[src/rtl/snn_pkg.sv]
// Shared SNN types, defaults and helpers.
// Used by the spike rate decoder and the neuron core.
package snn_pkg;

   typedef enum logic {
      IDLE  = 1'b0,
      COUNT = 1'b1
   } dec_state_t;

   localparam int DEFAULT_WINDOW_LEN = 256;

   function automatic logic [31:0] sat_inc(
      input logic [31:0] v,
      input logic [31:0] max_v
   );
      return (v >= max_v) ? max_v : v + 32'd1;
   endfunction

endpackage

[src/rtl/spike_isi_timer.sv]
// Inter-spike interval timer: cycles since last spike, latched on each spike.
// isi already reflects a spike arriving in the current cycle.
module spike_isi_timer
   import snn_pkg::*;
#(
   parameter int ISI_WIDTH = 12
) (
   input  logic                 clk,
   input  logic                 rst,
   input  logic                 clr,
   input  logic                 spike_in,
   output logic [ISI_WIDTH-1:0] isi,
   output logic                 isi_seen
);

   localparam logic [ISI_WIDTH-1:0] ISI_MAX = '1;

   logic [ISI_WIDTH-1:0] timer_q;
   logic [ISI_WIDTH-1:0] last_q;
   logic                 seen_q;
   logic [ISI_WIDTH-1:0] timer_inc;

   assign timer_inc = ISI_WIDTH'(sat_inc(32'(timer_q), 32'(ISI_MAX)));
   assign isi       = (spike_in && seen_q) ? timer_inc : last_q;
   assign isi_seen  = seen_q || spike_in;

   always_ff @(posedge clk) begin
      if (rst || clr) begin
         timer_q <= '0;
         last_q  <= '0;
         seen_q  <= 1'b0;
      end else if (spike_in) begin
         if (seen_q) last_q <= timer_inc;
         timer_q <= '0;
         seen_q  <= 1'b1;
      end else begin
         timer_q <= timer_inc;
      end
   end

endmodule

[src/rtl/spike_rate_decoder.sv]
// Spike-train to rate decoder: per-window spike count and ISI over valid/ready.
// Define ISI_MEASURE_EN to build the ISI timer; otherwise isi_out is tied to 0.
module spike_rate_decoder
   import snn_pkg::*;
#(
   parameter int WINDOW_LEN = DEFAULT_WINDOW_LEN,
   parameter int CNT_WIDTH  = 9,
   parameter int ISI_WIDTH  = 12
) (
   input  logic                 clk,
   input  logic                 rst,
   input  logic                 enable,
   input  logic                 spike_in,
   input  logic                 out_ready,
   output logic                 out_valid,
   output logic [CNT_WIDTH-1:0] rate_out,
   output logic [ISI_WIDTH-1:0] isi_out,
   output logic                 overrun
);

   localparam int WW = $clog2(WINDOW_LEN);
   localparam logic [WW-1:0]        WIN_LAST = WW'(WINDOW_LEN - 1);
   localparam logic [CNT_WIDTH-1:0] CNT_MAX  = '1;

   dec_state_t           state_q, state_d;
   logic [WW-1:0]        win_q, win_d;
   logic [CNT_WIDTH-1:0] spk_q, spk_d;
   logic                 valid_q, valid_d;
   logic [CNT_WIDTH-1:0] rate_q, rate_d;
   logic [ISI_WIDTH-1:0] isi_q, isi_d;
   logic                 ovr_q, ovr_d;

   logic                 counting;
   logic                 close;
   logic                 xfer;
   logic [CNT_WIDTH-1:0] spk_now;
   logic [ISI_WIDTH-1:0] isi_val;

   assign counting = (state_q == COUNT) && enable;
   assign close    = counting && (win_q == WIN_LAST);
   assign xfer     = valid_q && out_ready;
   assign spk_now  = spike_in
                   ? CNT_WIDTH'(sat_inc(32'(spk_q), 32'(CNT_MAX)))
                   : spk_q;

`ifdef ISI_MEASURE_EN
   logic [ISI_WIDTH-1:0] isi_raw;
   logic                 isi_seen;

   // Tracking is held cleared whenever no window is being counted.
   spike_isi_timer #(
      .ISI_WIDTH (ISI_WIDTH)
   ) u_isi (
      .clk      (clk),
      .rst      (rst),
      .clr      (!counting),
      .spike_in (spike_in && counting),
      .isi      (isi_raw),
      .isi_seen (isi_seen)
   );

   assign isi_val = isi_seen ? isi_raw : '0;
`else
   assign isi_val = '0;
`endif

   always_ff @(posedge clk) begin
      if (rst) begin
         state_q <= IDLE;
         win_q   <= '0;
         spk_q   <= '0;
         valid_q <= 1'b0;
         rate_q  <= '0;
         isi_q   <= '0;
         ovr_q   <= 1'b0;
      end else begin
         state_q <= state_d;
         win_q   <= win_d;
         spk_q   <= spk_d;
         valid_q <= valid_d;
         rate_q  <= rate_d;
         isi_q   <= isi_d;
         ovr_q   <= ovr_d;
      end
   end

   always_comb begin
      state_d = state_q;
      win_d   = win_q;
      spk_d   = spk_q;
      valid_d = valid_q;
      rate_d  = rate_q;
      isi_d   = isi_q;
      ovr_d   = ovr_q;

      unique case (state_q)
         IDLE: begin
            if (enable) begin
               state_d = COUNT;
               win_d   = '0;
               spk_d   = '0;
            end
         end
         COUNT: begin
            if (!enable) begin
               state_d = IDLE;
            end else if (close) begin
               win_d = '0;
               spk_d = '0;
            end else begin
               win_d = win_q + WW'(1);
               spk_d = spk_now;
            end
         end
      endcase

      if (xfer) valid_d = 1'b0;

      // A full, unaccepted output wins over the new result.
      if (close) begin
         if (!valid_q || out_ready) begin
            valid_d = 1'b1;
            rate_d  = spk_now;
            isi_d   = isi_val;
         end else begin
            ovr_d = 1'b1;
         end
      end
   end

   assign out_valid = valid_q;
   assign rate_out  = rate_q;
   assign isi_out   = isi_q;
   assign overrun   = ovr_q;

endmodule

[config.mk]
export PLATFORM = ihp-sg13g2
export DESIGN_NAME = spike_rate_decoder
export DESIGN_NICKNAME = d
export VERILOG_FILES = /design/src/rtl/snn_pkg.sv /design/src/rtl/spike_isi_timer.sv /design/src/rtl/spike_rate_decoder.sv
export SDC_FILE = /design/constraint.sdc
export NUM_CORES = 1
export LEC_CHECK = 0
export BUFFER_PORTS_ARGS = -buffer_cell sg13g2_buf_4
export CAP_MARGIN = 20
export CORE_UTILIZATION = 51
export DETAILED_ROUTE_END_ITERATION = 8
export GPL_TIMING_DRIVEN = 0
export PLACE_DENSITY_LB_ADDON = 0.08
export SLEW_MARGIN = 15
export SYNTH_ARGS = -nofsm -noshare
export SYNTH_HDL_FRONTEND = slang
export SYNTH_SLANG_ARGS = --single-unit
[constraint.sdc]
create_clock -name clk -period 1.1 [get_ports clk]
set_clock_uncertainty 0.05 [all_clocks]
set_input_delay 0.11 -clock clk [delete_from_list [all_inputs] [get_ports clk]]
set_output_delay 0.11 -clock clk [all_outputs]
set_load 0.01 [all_outputs]
[ihp-sg13g2_excerpts/config.mk]
# From ihp-sg13g2/config.mk (excerpt)
# A value set with ?= is a default, which the design's own settings replace.
export DONT_USE_CELLS += \
sg13g2_lgcp_1 \
sg13g2_sighold \
sg13g2_slgcp_1 \
sg13g2_dfrbp_2
export CORE_MARGIN ?= 17.5
export PLACE_DENSITY ?= 0.65
export MIN_ROUTING_LAYER    ?= Metal2
export MAX_ROUTING_LAYER    ?= Metal5
[ihp-sg13g2_excerpts/tech.lef]
# From ihp-sg13g2/lef/sg13g2_tech.lef (excerpt)
LAYER Metal2
  TYPE ROUTING ;
  DIRECTION VERTICAL ;
  PITCH 0.48 ;
  WIDTH 0.20 ;
END Metal2
LAYER Metal3
  TYPE ROUTING ;
  DIRECTION HORIZONTAL ;
  PITCH 0.42 ;
  WIDTH 0.20 ;
END Metal3
LAYER Metal4
  TYPE ROUTING ;
  DIRECTION VERTICAL ;
  PITCH 0.48 ;
  WIDTH 0.20 ;
END Metal4
LAYER Metal5
  TYPE ROUTING ;
  DIRECTION HORIZONTAL ;
  PITCH 0.42 ;
  WIDTH 0.20 ;
END Metal5
# From ihp-sg13g2/lef/sg13g2_stdcell.lef (excerpt)
SITE CoreSite
  CLASS CORE ;
  SIZE 0.48 BY 3.78 ;
END CoreSite
[ihp-sg13g2_excerpts/setRC.tcl]
# From ihp-sg13g2/setRC.tcl (excerpt)
# kohm/um and pF/um, for estimates until the routed wires are extracted.
set_layer_rc -layer Metal2 -resistance 2.53519E-03 -capacitance 1.69121E-04
set_layer_rc -layer Metal3 -resistance 1.54329E-03 -capacitance 1.82832E-04
set_layer_rc -layer Metal4 -resistance 6.31424E-04 -capacitance 1.66454E-04
set_layer_rc -layer Metal5 -resistance 6.84051E-04 -capacitance 8.57431E-05
set_wire_rc -signal -resistance 2.07259E-03 -capacitance 1.73072E-04
set_wire_rc -clock -resistance 2.48603E-03 -capacitance 1.44812E-04
[ihp-sg13g2_excerpts/cells.lib]
/* An excerpt, not the whole library; the values are those that the flow read. Cells: for some kinds
   of gate, the type with the most instances after synthesis (run 1). Some cells of the worst setup
   path after layout (run 1) are included. Some of that path's arcs have their delay table, in full.
   Everything else is left out. */
/* ihp-sg13g2/lib/sg13g2_stdcell_typ_1p20V_25C.lib */
library (sg13g2_stdcell_typ_1p20V_25C) {
  delay_model : table_lookup;
  capacitive_load_unit (1,pf);
  leakage_power_unit : "1pW";
  time_unit : "1ns";
  voltage_unit : "1V";
  nom_temperature : 25;
  nom_voltage : 1.2;
  operating_conditions (sg13g2_stdcell_typ_1p20V_25C) {
    process : 1;
    temperature : 25;
    voltage : 1.2;
  }
  lu_table_template (TIMING_DELAY_7x7ds1) {
    variable_1 : input_net_transition;
    variable_2 : total_output_net_capacitance;
  }
  cell (sg13g2_a21oi_1) {
    area : 9.072;
    cell_leakage_power : 114.477;
    pin (Y) {
      direction : "output";
      function : "!((A1*A2)+B1)";
    }
    pin (A1) {
      direction : "input";
      capacitance : 0.00301392;
      rise_capacitance : 0.00298592;
      fall_capacitance : 0.00304192;
    }
    pin (A2) {
      direction : "input";
      capacitance : 0.00304949;
      rise_capacitance : 0.00309582;
      fall_capacitance : 0.00300316;
    }
    pin (B1) {
      direction : "input";
      capacitance : 0.00287829;
      rise_capacitance : 0.0029488;
      fall_capacitance : 0.00280779;
    }
  }
  cell (sg13g2_and4_2) {
    area : 16.3296;
    pin (X) {
      direction : "output";
      function : "(A*B*C*D)";
      timing () {
        related_pin : "C";
        timing_sense : positive_unate;
        timing_type : combinational;
        cell_rise (TIMING_DELAY_7x7ds1) {
          index_1 ("0.0186, 0.0966, 0.174, 0.3294, 0.6408, 1.263, 2.5074");
          index_2 ("0.001, 0.0468, 0.078, 0.1296, 0.216, 0.36, 0.6");
          values ( \
            "0.164102, 0.26281, 0.310518, 0.384186, 0.50492, 0.704782, 1.03735", \
            "0.193103, 0.292539, 0.340481, 0.414482, 0.535171, 0.735165, 1.06751", \
            "0.216531, 0.317117, 0.364783, 0.438867, 0.559717, 0.759816, 1.09211", \
            "0.254728, 0.358528, 0.406767, 0.480894, 0.602009, 0.801888, 1.13449", \
            "0.314731, 0.423901, 0.473836, 0.548206, 0.669364, 0.869569, 1.20195", \
            "0.400302, 0.522698, 0.574139, 0.648452, 0.769316, 0.97, 1.30226", \
            "0.518775, 0.662981, 0.719697, 0.79917, 0.922077, 1.12172, 1.45368" \
          );
        }
      }
    }
    pin (A) {
      direction : "input";
      capacitance : 0.00237367;
      rise_capacitance : 0.00236495;
      fall_capacitance : 0.0023824;
    }
    pin (B) {
      direction : "input";
      capacitance : 0.00249258;
      rise_capacitance : 0.00253172;
      fall_capacitance : 0.00245345;
    }
    pin (C) {
      direction : "input";
      capacitance : 0.00249039;
      rise_capacitance : 0.00253879;
      fall_capacitance : 0.00244199;
    }
    pin (D) {
      direction : "input";
      capacitance : 0.0024971;
      rise_capacitance : 0.00255491;
      fall_capacitance : 0.00243929;
    }
  }
  cell (sg13g2_dfrbpq_1) {
    area : 48.9888;
    cell_leakage_power : 510.516;
    pin (Q) {
      direction : "output";
      function : "IQ";
    }
    pin (CLK) {
      direction : "input";
      capacitance : 0.00276968;
      rise_capacitance : 0.00296935;
      fall_capacitance : 0.00253673;
    }
    pin (D) {
      direction : "input";
      capacitance : 0.00141962;
      rise_capacitance : 0.00140953;
      fall_capacitance : 0.00142972;
    }
    pin (RESET_B) {
      direction : "input";
      capacitance : 0.00508666;
      rise_capacitance : 0.00509659;
      fall_capacitance : 0.00507838;
    }
    ff (IQ,IQN) {
      clear : "RESET_B'";
      clocked_on : "CLK";
      next_state : "D";
    }
  }
  cell (sg13g2_dfrbpq_2) {
    area : 50.8032;
    pin (Q) {
      direction : "output";
      function : "IQ";
      timing () {
        related_pin : "CLK";
        timing_sense : non_unate;
        timing_type : rising_edge;
        cell_rise (TIMING_DELAY_7x7ds1) {
          index_1 ("0.0186, 0.0966, 0.174, 0.3294, 0.6408, 1.263, 2.5074");
          index_2 ("0.001, 0.0468, 0.078, 0.1296, 0.216, 0.36, 0.6");
          values ( \
            "0.167479, 0.239245, 0.282804, 0.354412, 0.474129, 0.673521, 1.006", \
            "0.205028, 0.276785, 0.320311, 0.392013, 0.511729, 0.711206, 1.04357", \
            "0.230715, 0.302456, 0.345941, 0.417511, 0.537241, 0.736556, 1.0695", \
            "0.269105, 0.340814, 0.384362, 0.455974, 0.575667, 0.774967, 1.10725", \
            "0.3243, 0.396061, 0.439583, 0.511148, 0.630938, 0.830225, 1.16242", \
            "0.400433, 0.47233, 0.515871, 0.587529, 0.707205, 0.906748, 1.23883", \
            "0.502744, 0.575123, 0.618683, 0.690349, 0.810033, 1.00941, 1.34157" \
          );
        }
      }
    }
    pin (CLK) {
      direction : "input";
      capacitance : 0.00277906;
      rise_capacitance : 0.00297907;
      fall_capacitance : 0.00254571;
    }
    pin (D) {
      direction : "input";
      capacitance : 0.00142328;
      rise_capacitance : 0.00141333;
      fall_capacitance : 0.00143324;
    }
    pin (RESET_B) {
      direction : "input";
      capacitance : 0.00513072;
      rise_capacitance : 0.00514108;
      fall_capacitance : 0.00512209;
    }
    ff (IQ,IQN) {
      clear : "RESET_B'";
      clocked_on : "CLK";
      next_state : "D";
    }
  }
  cell (sg13g2_o21ai_1) {
    area : 9.072;
    cell_leakage_power : 126.64;
    pin (Y) {
      direction : "output";
      function : "!((A1+A2)*B1)";
    }
    pin (A1) {
      direction : "input";
      capacitance : 0.00337155;
      rise_capacitance : 0.00346418;
      fall_capacitance : 0.00327892;
    }
    pin (A2) {
      direction : "input";
      capacitance : 0.0033406;
      rise_capacitance : 0.00352754;
      fall_capacitance : 0.00315366;
    }
    pin (B1) {
      direction : "input";
      capacitance : 0.00320963;
      rise_capacitance : 0.00329962;
      fall_capacitance : 0.00311964;
    }
  }
}
* Use of the excerpt's cells after synthesis (run 1) *
cells by type
  library cell                   count  area (µm²)
  dfrbpq_1                       29     1420.7
  o21ai_1                        22     199.6
  a21oi_1                        20     181.4
  and4_2                         1      16.3
  types not in the excerpt (27)  125    1182.9
  all cells                      197    3000.9

* Cell delays on the worst setup path of the routed design (run 1) *
With extracted wires. A load is pins plus wire; the timer also models wire resistance, so a delay can differ from the table's value at that load.

launch
  path kind = flip-flop to flip-flop
  clock arrival at the launching flip-flop = 0.2174 ns

arcs
  library cell  arc     edge in and out  wire delay to the input (ns)  input transition (ns)  fanout  output load (pF)  arc delay (ns)  output arrival (ns)
  dfrbpq_2      CLK->Q  rise->rise       0.0000                        0.0393                 4       0.0175            0.2033          0.4207
  and4_2        C->X    rise->rise       0.0002                        0.0482                 4       0.0182            0.2123          0.6333
  nand4_1       C->Y    rise->fall       0.0001                        0.0695                 2       0.0090            0.1608          0.7942
  buf_2         A->X    fall->fall       0.0001                        0.1347                 2       0.0083            0.1193          0.9135
  or2_2         A->X    fall->fall       0.0000                        0.0298                 3       0.0162            0.1510          1.0646
  o21ai_1       A2->Y   fall->rise       0.0002                        0.0516                 1       0.0071            0.1145          1.1792

end of the path
  arrival time = 1.1794 ns
  data required time = 1.1264 ns
  slack = -0.0529 ns

==> results.cfg, run 1 <==
[cts]
cts_tree = done
clk_latency_ps = 220
cts_buffer_depth = 2
cts-root-buf = buf_4
h-tree-depth = 3
cts_buffers = 9
clk_pin_slew_ps = 40
cts_sinks = 29

[drt]
routed_wl_um = 5840
vias = 1622
ant_nets = 0
routed-wl-metal4_um = 112
via_per_inst = 5.50
drt-wirelength-per-cell_um = 19.8
drtIter0Drc = 95
drc = 0
wl_metal3_um = 2860
metal2_length_um = 2840
firstDrtPassIters = 4

[floorplanning]
std_cell_rows = 19
die-area_um2 = 12500
die_width_um = 112
core_um2 = 5480
die_h_um = 112
tap_cells = 0
initial_utilization = 0.548
boundaryPins = 28

[critical_path]
timing.critical_path.buf_inv = 1
cp_max_fo = 4
cpPeakStageDelay_ps = 210
crit_path_top_delay_cell = and4_2
cp.arrival_ps = 1180
start_kind = register
path_cells = and4_2, nand4_1, buf_2, or2_2, o21ai_1
cp.required_ps = 1130
path_delay_family = simple AND/OR/NAND/NOR gates
critPathKind = register to register
end_kind = register

[layout]
fin_nets = 299
syn_to_final_growth_pct = 32.6
fin_area_um2 = 3980
diodes = 0
final_cell_mix = 42 x buf_1, 29 x tiehi, 25 x buf_4, 23 x inv_1, 22 x o21ai_1
drive_above_1_share = 0.197
final_common_cell = buf_1

[synth]
ys_seq_elements = 29
yosys_warnings = 1
synth.distinct_cells = 31
ys_seq_area_frac = 0.473
synth.avg_cell_area_um2 = 15.2
synth_cells = 197
synth_area_leader_cell = dfrbpq_1
syn_area_um2 = 3000
synthDominantCellAreaShare = 0.473
synth_area_leaders = dfrbpq_1 47%, o21ai_1 6.7%, a21oi_1 6.0%, a221oi_1 3.9%, buf_1 3.9%

[placed_design]
place.port_buffers = 13
gp_congestion = 0.552
dp_hpwl_um = 4100
place_area_um2 = 3530

[run]
cap_violations = 0

[timing]
post-route-min-period_ps = 1150
tns_ps = -149
setup_viol = 10
rsz0062_at_grt = true
max_freq_mhz = 867
fin_ws_ps = -52.9
maxSlewViolCount = 0
worst_pin_slew_ps = 293
drv_fanout = 0
slew_headroom = 0.883
fin_crit_sh = 1.05
hold_violations = 0

[power_and_ir_drop]
p_leak_nw = 115
ir_worst_vdd_v = 0.00542
power_per_cell_area_nw_per_um2 = 531

[grt]
grtUsageTotal = 0.0673
grt_max_degree = 9
overflow = 0
grt_antenna_before_repair = 0
grt_pass1_vias = 1616
grt_pass1_wl_um = 9240

[outcome]
violations = negative setup slack
status = finished, violations left

[min_path]
hp-class = primary input to register
[Yosys cell counts]
cell type and n:
nand3b_1 4, nand4_1 8, xnor2_1 3, a22oi_1 3, dfrbpq_1 29, a221oi_1 8
and4_1 3, mux2_1 2, buf_8 2, or2_1 2, buf_1 16, and4_2 1
buf_4 1, nor4_2 1, nand2b_1 3, o21ai_1 22, nor3_1 5, a21oi_1 20
or2_2 1, and2_1 3, buf_2 1, and3_1 3, nand3_1 3, mux2_2 1
nor2_2 1, nor2b_1 3, inv_1 20, nor2_1 14, nand2_1 12, tielo 1
tiehi 1
[per-layer routing]
layer   vias to the layer above  part of all wire  GRT usage
Metal4                        6             0.019          0
Metal5                        -            0.0033          0
Metal2                      724              0.49      0.155
Metal1                      850                 -          -
Metal3                       42              0.49      0.118
[power by group]
part	internal [W]	total, W	switching, W
clock network	0.000307	0.000577	0.000270
registers	0.00143	0.00144	0.00000331
logic	0.0000349	0.0000978	0.0000629
[state kept, by name, indices dropped and copies added (netlist names)]
register	count
spk_q	9
out_valid	1
overrun	1
state_q	1
win_q	8
rate_out	9
[final timing paths]
| kind | end | start | cells past startpoint | slack, ps |
|---|---|---|---|---|
| worst min-delay path | win_q[1]$_SDFFE_PP0P_ | enable | 3 | 60 |
| worst min register to register | rate_out[2]$_SDFFE_PP0P_ | rate_out[2]$_SDFFE_PP0P_ | 2 | 250 |
| worst max register to register | rate_out[7]$_SDFFE_PP0P_ | win_q[0]$_SDFFE_PP0P_ | 5 | -50 |
| worst max-delay path | rate_out[7]$_SDFFE_PP0P_ | win_q[0]$_SDFFE_PP0P_ | 5 | -50 |
[worst reg2reg max path, delay by kind of cell (launching register included)]
family | cells | stage delay [ps]
and+or+nand+nor | 3 | 520
buffers and inverters | 1 | 120
DFF | 1 | 200
AOI/OAI and AO/OA | 1 | 110
[cell families (layout without fill, tap and decap cells)]
| kind of cell | count (synthesis) | count (layout) | share of synthesized area |
|---|---|---|---|
| flip-flops | 29 | 29 | 0.473 |
| other | 2 | 41 | 0.00484 |
| buffers and inverters | 40 | 99 | 0.0986 |
| XOR/XNOR | 3 | 3 | 0.0145 |
| AND/OR/NAND/NOR | 67 | 67 | 0.213 |
| multiplexers | 3 | 3 | 0.0187 |
| AO/OA/AOI/OAI | 53 | 53 | 0.177 |
[metrics by stage]
step / worst slack [ps] / std cells / hold slack (ps) / util / total power (W)
after floorplan: -6.51 / 236 / 188 / - / 0.00151
after global placement: -222 / 249 / 236 / 0.634 / 0.00153
after detailed placement: -428 / 256 / 214 / 0.643 / 0.00153
after CTS: -31.9 / 282 / 54.7 / 0.702 / 0.00211
after global routing: -97.4 / 295 / 52.7 / 0.726 / 0.00219
final: -52.9 / 295 / 63.2 / 0.726 / 0.00211
[final cells by class]
class | instances | area (um^2)
Fill cell | 274 | 1500
Sequential cell | 29 | 1450
Multi-Input combinational cell | 126 | 1280
Timing Repair Buffer | 48 | 526
Tie cell | 41 | 298
Buffer | 19 | 165
Clock buffer | 9 | 131
Inverter | 20 | 109
Clock inverter | 3 | 16.3
[timing repair]
action,CTS,global route
setup endpoints to repair,16,18
pin swaps,13,13
hold buffers,1,0
setup buffers,13,14
hold endpoints to repair,1,0
gates resized for setup,21,10
Power figures use the tool's default switching activity.
==> run 2: changes to the inputs <==
--- a/config.mk
+++ b/config.mk
@@ -15,3 +15,4 @@
 export SYNTH_ARGS = -nofsm -noshare
 export SYNTH_HDL_FRONTEND = slang
 export SYNTH_SLANG_ARGS = --single-unit
+export TNS_END_PERCENT = 20
==> run 2 against run 1 <==
Against the previous run:
- the flow still finishes with violations (negative setup slack)
- count of clock-buffer cells in the layout did not move
- critical endpoint is now rate_out[8]$_SDFFE_PP0P_
- critical path depth did not move
- fmax rose by 0.95%
- non-clock buffer count fell by 5
- core utilization fell by 0.50 points
- clock power fell by 2%
- first-iteration DRC count fell by 26%
==> results.cfg, run 2 (same netlist as run 1, synthesis figures left out) <==
[grt]
grt_pass1_wl_um = 9780
grt_max_degree = 9
grtUsageTotal = 0.0709
overflow = 0
grt_pass1_vias = 1678
grt_antenna_before_repair = 0

[timing]
rsz0062_at_grt = true
setup_viol = 13
fin_crit_sh = 1.04
slew_headroom = 0.899
fin_ws_ps = -42.1
maxSlewViolCount = 0
drv_fanout = 0
worst_pin_slew_ps = 253
max_freq_mhz = 876
post-route-min-period_ps = 1140
hold_violations = 0

[power_and_ir_drop]
power.share.switching = 0.155
p_seq_frac = 0.685
p_total_w = 0.00210
p_leak_nw = 113
ir_worst_vdd_v = 0.00454
switchingPower_w = 0.000325
p_comb_frac = 0.046
power_per_cell_area_nw_per_um2 = 531
internal-power_w = 0.00177
p_clk_frac = 0.269

[drt]
firstDrtPassIters = 4
routed_wl_um = 5940
drtIter0Drc = 70
vias = 1570
ant_nets = 0
via_per_inst = 5.41
drc = 0
drt-wirelength-per-cell_um = 20.5

[cts]
cts_tree = done
cts_sinks = 29
cts_buffer_depth = 2
h-tree-depth = 3
cts-root-buf = buf_4
clk_latency_ps = 210
cts_buffers = 9
clk_pin_slew_ps = 40

[layout]
final_common_cell = buf_1
diodes = 0
fill_cells = 291
fin_util = 0.721
fin_nets = 294
drive_above_1_share = 0.197
final_cell_mix = 34 x buf_1, 29 x tiehi, 26 x buf_4, 23 x inv_1, 22 x o21ai_1
syn_to_final_growth_pct = 31.7

[placed_design]
gp_congestion = 0.552
dp_hpwl_um = 4270
place.port_buffers = 13

[floorplanning]
die_h_um = 112
tap_cells = 0
boundaryPins = 28
die-area_um2 = 12500
core_um2 = 5480
std_cell_rows = 19
die_width_um = 112
initial_utilization = 0.548

[critical_path]
cp.arrival_ps = 1160
critPathKind = register to register
cp_max_fo = 8
start_kind = register
end_kind = register
cp.required_ps = 1120

[run]
cap_violations = 0

[outcome]
status = finished, violations left
violations = negative setup slack

[min_path]
hp-class = primary input to register
==> run 2: what timing repair did <==
item	in CTS	in global routing
endpoints found under the setup margin	16	19
hold endpoints to repair	1	0
setup buffers	13	8
pin swaps	13	10
resized for setup	19	8
hold buffers	1	0
==> run 2: power groups by stage <==
| stage | clock, W | sequential (W) | combinational, W |
|---|---|---|---|
| after floorplan | 0 | 0.00145 | 0.0000626 |
| after global placement | 0 | 0.00145 | 0.0000787 |
| after detailed placement | 0 | 0.00145 | 0.0000826 |
| after CTS | 0.000585 | 0.00144 | 0.0000852 |
| after global routing | 0.000644 | 0.00143 | 0.000109 |
| final | 0.000564 | 0.00144 | 0.0000976 |
==> run 2: metal layers <==
layer | part of all wire | global-route usage | routed length (um)
Metal5 | 0 | 0 | 0
Metal2 | 0.50 | 0.165 | 2970
Metal4 | 0.031 | 0.00424 | 183
Metal3 | 0.47 | 0.120 | 2790
==> run 2: metrics by stage <==
stage                     instance area (um^2)  instances  hold slack (ps)  setup TNS, ps  setup WS, ps
final                                     3950        290             66.2           -204         -42.1
after global routing                      3950        290             40.6          -1420          -109
after CTS                                 3850        282             51.2           -247         -35.6
after detailed placement                  3530        256              213          -3990          -428
after global placement                    3470        249              235          -2560          -221
after floorplan                           3290        236              188          -30.5         -6.74
==> run 2: layout make-up <==
cell class | count | area [um^2] | share of cell area
Buffer | 20 | 189 | 0.0478
Clock inverter | 3 | 16.3 | 0.00413
Inverter | 20 | 109 | 0.0275
Tie cell | 41 | 298 | 0.0753
Timing Repair Buffer | 42 | 484 | 0.123
Sequential cell | 29 | 1450 | 0.366
Clock buffer | 9 | 131 | 0.0331
Multi-Input combinational cell | 126 | 1280 | 0.324
==> run 2: critical path, cell delays in order (launching register included) <==
cell,delay [ps]
dfrbpq_2,210
and4_2,220
nand4_1,160
buf_4,120
buf_8,80
a221oi_1,160
==> run 2: final timing paths <==
path,cells after the start,to,from,slack [ps]
worst max register to register,5,rate_out[8]$_SDFFE_PP0P_,win_q[0]$_SDFFE_PP0P_,-40
worst min-delay path,3,win_q[1]$_SDFFE_PP0P_,enable,70
worst min register to register,2,rate_out[1]$_SDFFE_PP0P_,rate_out[1]$_SDFFE_PP0P_,250
worst max-delay path,5,rate_out[8]$_SDFFE_PP0P_,win_q[0]$_SDFFE_PP0P_,-40
==> run 3: changes to the inputs <==
--- a/config.mk
+++ b/config.mk
@@ -7,7 +7,9 @@
 export LEC_CHECK = 0
 export BUFFER_PORTS_ARGS = -buffer_cell sg13g2_buf_4
 export CAP_MARGIN = 20
-export CORE_UTILIZATION = 51
+export CELL_PAD_IN_SITES_DETAIL_PLACEMENT = 0
+export CELL_PAD_IN_SITES_GLOBAL_PLACEMENT = 1
+export CORE_UTILIZATION = 40
 export DETAILED_ROUTE_END_ITERATION = 8
 export GPL_TIMING_DRIVEN = 0
 export PLACE_DENSITY_LB_ADDON = 0.08
==> run 3 against run 2 <==
Against the previous run:
- the flow still finishes with violations (negative setup slack)
- fmax rose by 2.3%
- critical path depth is the same
- register-to-register slack improved by 30 ps
- core utilization down 17 points
- sequential share of layout area hardly changed
- critical path type unchanged
- largest cell class unchanged
==> results.cfg, run 3 (same netlist as run 1, synthesis figures left out) <==
[min_path]
whs_path_depth = 3
hp-class = primary input to register
hold_end = win_q[1]$_SDFFE_PP0P_
hp-start = enable

[floorplanning]
die_h_um = 122
die-area_um2 = 14800
initial_utilization = 0.420
std_cell_rows = 22
core_um2 = 7150
tap_cells = 0
die_width_um = 122
boundaryPins = 28

[layout]
drive_above_1_share = 0.211
fill_cells = 423
fin_nets = 293
diodes = 0
multi_input_area_um2 = 1300
seq_area_um2 = 1450
final_cell_mix = 33 x buf_1, 29 x tiehi, 26 x buf_4, 23 x inv_1, 22 x o21ai_1
syn_to_final_growth_pct = 31.8
final_common_cell = buf_1
fin_util = 0.554

[placed_design]
place.port_buffers = 13
gp_congestion = 0.523
dp_hpwl_um = 4200
post-place-ws_ps = -432

[timing]
rsz0062_at_grt = true
fin_ws_ps = -16.2
max_freq_mhz = 896
hold_violations = 0
drv_fanout = 0
worst_pin_slew_ps = 284
slew_headroom = 0.887
post-route-min-period_ps = 1120
setup_viol = 6
tns_ps = -37.9
fin_crit_sh = 1.01
maxSlewViolCount = 0

[grt]
grt_antenna_before_repair = 0
grt_max_degree = 9
overflow = 0
grt_pass1_wl_um = 9420
grtUsageTotal = 0.0585
grt_pass1_vias = 1617

[power_and_ir_drop]
p_total_w = 0.00211
power_per_cell_area_nw_per_um2 = 534
ir_worst_vdd_v = 0.00289
p_leak_nw = 214

[drt]
drtIter0Drc = 63
ant_nets = 0
metal2_length_um = 2750
routed_wl_um = 5830
via_per_inst = 5.45
drc = 0
firstDrtPassIters = 4
wl_metal3_um = 2960
routed-wl-metal4_um = 115
drt-wirelength-per-cell_um = 20.2
vias = 1576

[cts]
cts_tree = done
cts-root-buf = buf_4
clk_latency_ps = 230
cts_buffers = 9
clk_pin_slew_ps = 40
cts_sinks = 29
cts_buffer_depth = 2
h-tree-depth = 3

[critical_path]
start_kind = register
cp.arrival_ps = 1160
cp_max_fo = 6
worstReg2RegStart = win_q[0]$_SDFFE_PP0P_
cp.required_ps = 1140
end_kind = register
r2r_cells = 5
critPathKind = register to register
timing.critical_path.buf_inv = 1
path_delay_family = simple AND/OR/NAND/NOR gates
r2r_slack_ps = -20
cpPeakStageDelay_ps = 220
path_cells = and4_2, nand4_1, buf_2, or2_2, o21ai_1
rr_endpoint = rate_out[7]$_SDFFE_PP0P_
crit_path_top_delay_cell = and4_2

[run]
cap_violations = 0

[outcome]
status = finished, violations left
violations = negative setup slack
[run 3: how the worst max path moves through the flow]
stage | startpoint | to | slack (ps) | cells after the start
2_1_floorplan | win_q[3]$_SDFFE_PP0P_ | rate_out[5]$_SDFFE_PP0P_ | -7 | 5
3_3_place_gp | spk_q[0]$_SDFFE_PP0P_ | rate_out[6]$_SDFFE_PP0P_ | -240 | 4
3_5_place_dp | enable | rate_out[3]$_SDFFE_PP0P_ | -430 | 8
4_1_cts | win_q[2]$_SDFFE_PP0P_ | rate_out[4]$_SDFFE_PP0P_ | -20 | 6
5_1_grt | win_q[0]$_SDFFE_PP0P_ | rate_out[3]$_SDFFE_PP0P_ | -80 | 5
6_report | win_q[0]$_SDFFE_PP0P_ | rate_out[7]$_SDFFE_PP0P_ | -20 | 5
[run 3: report_power, final]
| group | internal (W) | switching (W) | total (W) |
|---|---|---|---|
| clock network | 0.000307 | 0.000273 | 0.000580 |
| logic | 0.0000346 | 0.0000620 | 0.0000967 |
| registers | 0.00143 | 0.00000392 | 0.00144 |
| total | 0.00177 | 0.000339 | 0.00211 |
[run 3: final cells by class]
class                           instances  share of cell area
Sequential cell                        29               0.366
Multi-Input combinational cell        126               0.329
Timing Repair Buffer                   41               0.117
Tie cell                               41              0.0752
Buffer                                 20              0.0477
Clock buffer                            9              0.0330
Inverter                               20              0.0275
Clock inverter                          3             0.00413
[run 3: repair_timing]
item                       in CTS  in global routing
hold buffers                    1                  0
setup buffers                  11                  9
setup endpoints to repair      16                 19
pin swaps                      12                  7
hold endpoints to repair        1                  0
gates cloned                    0                  0
resized for setup              19                 14
[run 3: worst register-to-register path, stage delays in order (launching register included)]
cell and delay [ps]:
dfrbpq_2 210, and4_2 220, nand4_1 150, buf_2 110
or2_2 140, o21ai_1 100
[run 3: stage by stage]
stage / cells / area (um^2) / hold slack, ps
4_1_cts: 280 / 3840 / 40.5
6_report: 289 / 3960 / 50.2
3_5_place_dp: 256 / 3530 / 215
5_1_grt: 289 / 3960 / 27.5
2_1_floorplan: 236 / 3290 / 188
3_3_place_gp: 249 / 3470 / 236
[run 3: layer usage]
layer | up-vias | GRT usage | share of wire
Metal2 | 712 | 0.131 | 0.47
Metal4 | 0 | 0 | 0.020
Metal1 | 843 | - | -
Metal3 | 21 | 0.106 | 0.51
Metal5 | - | 0 | 0
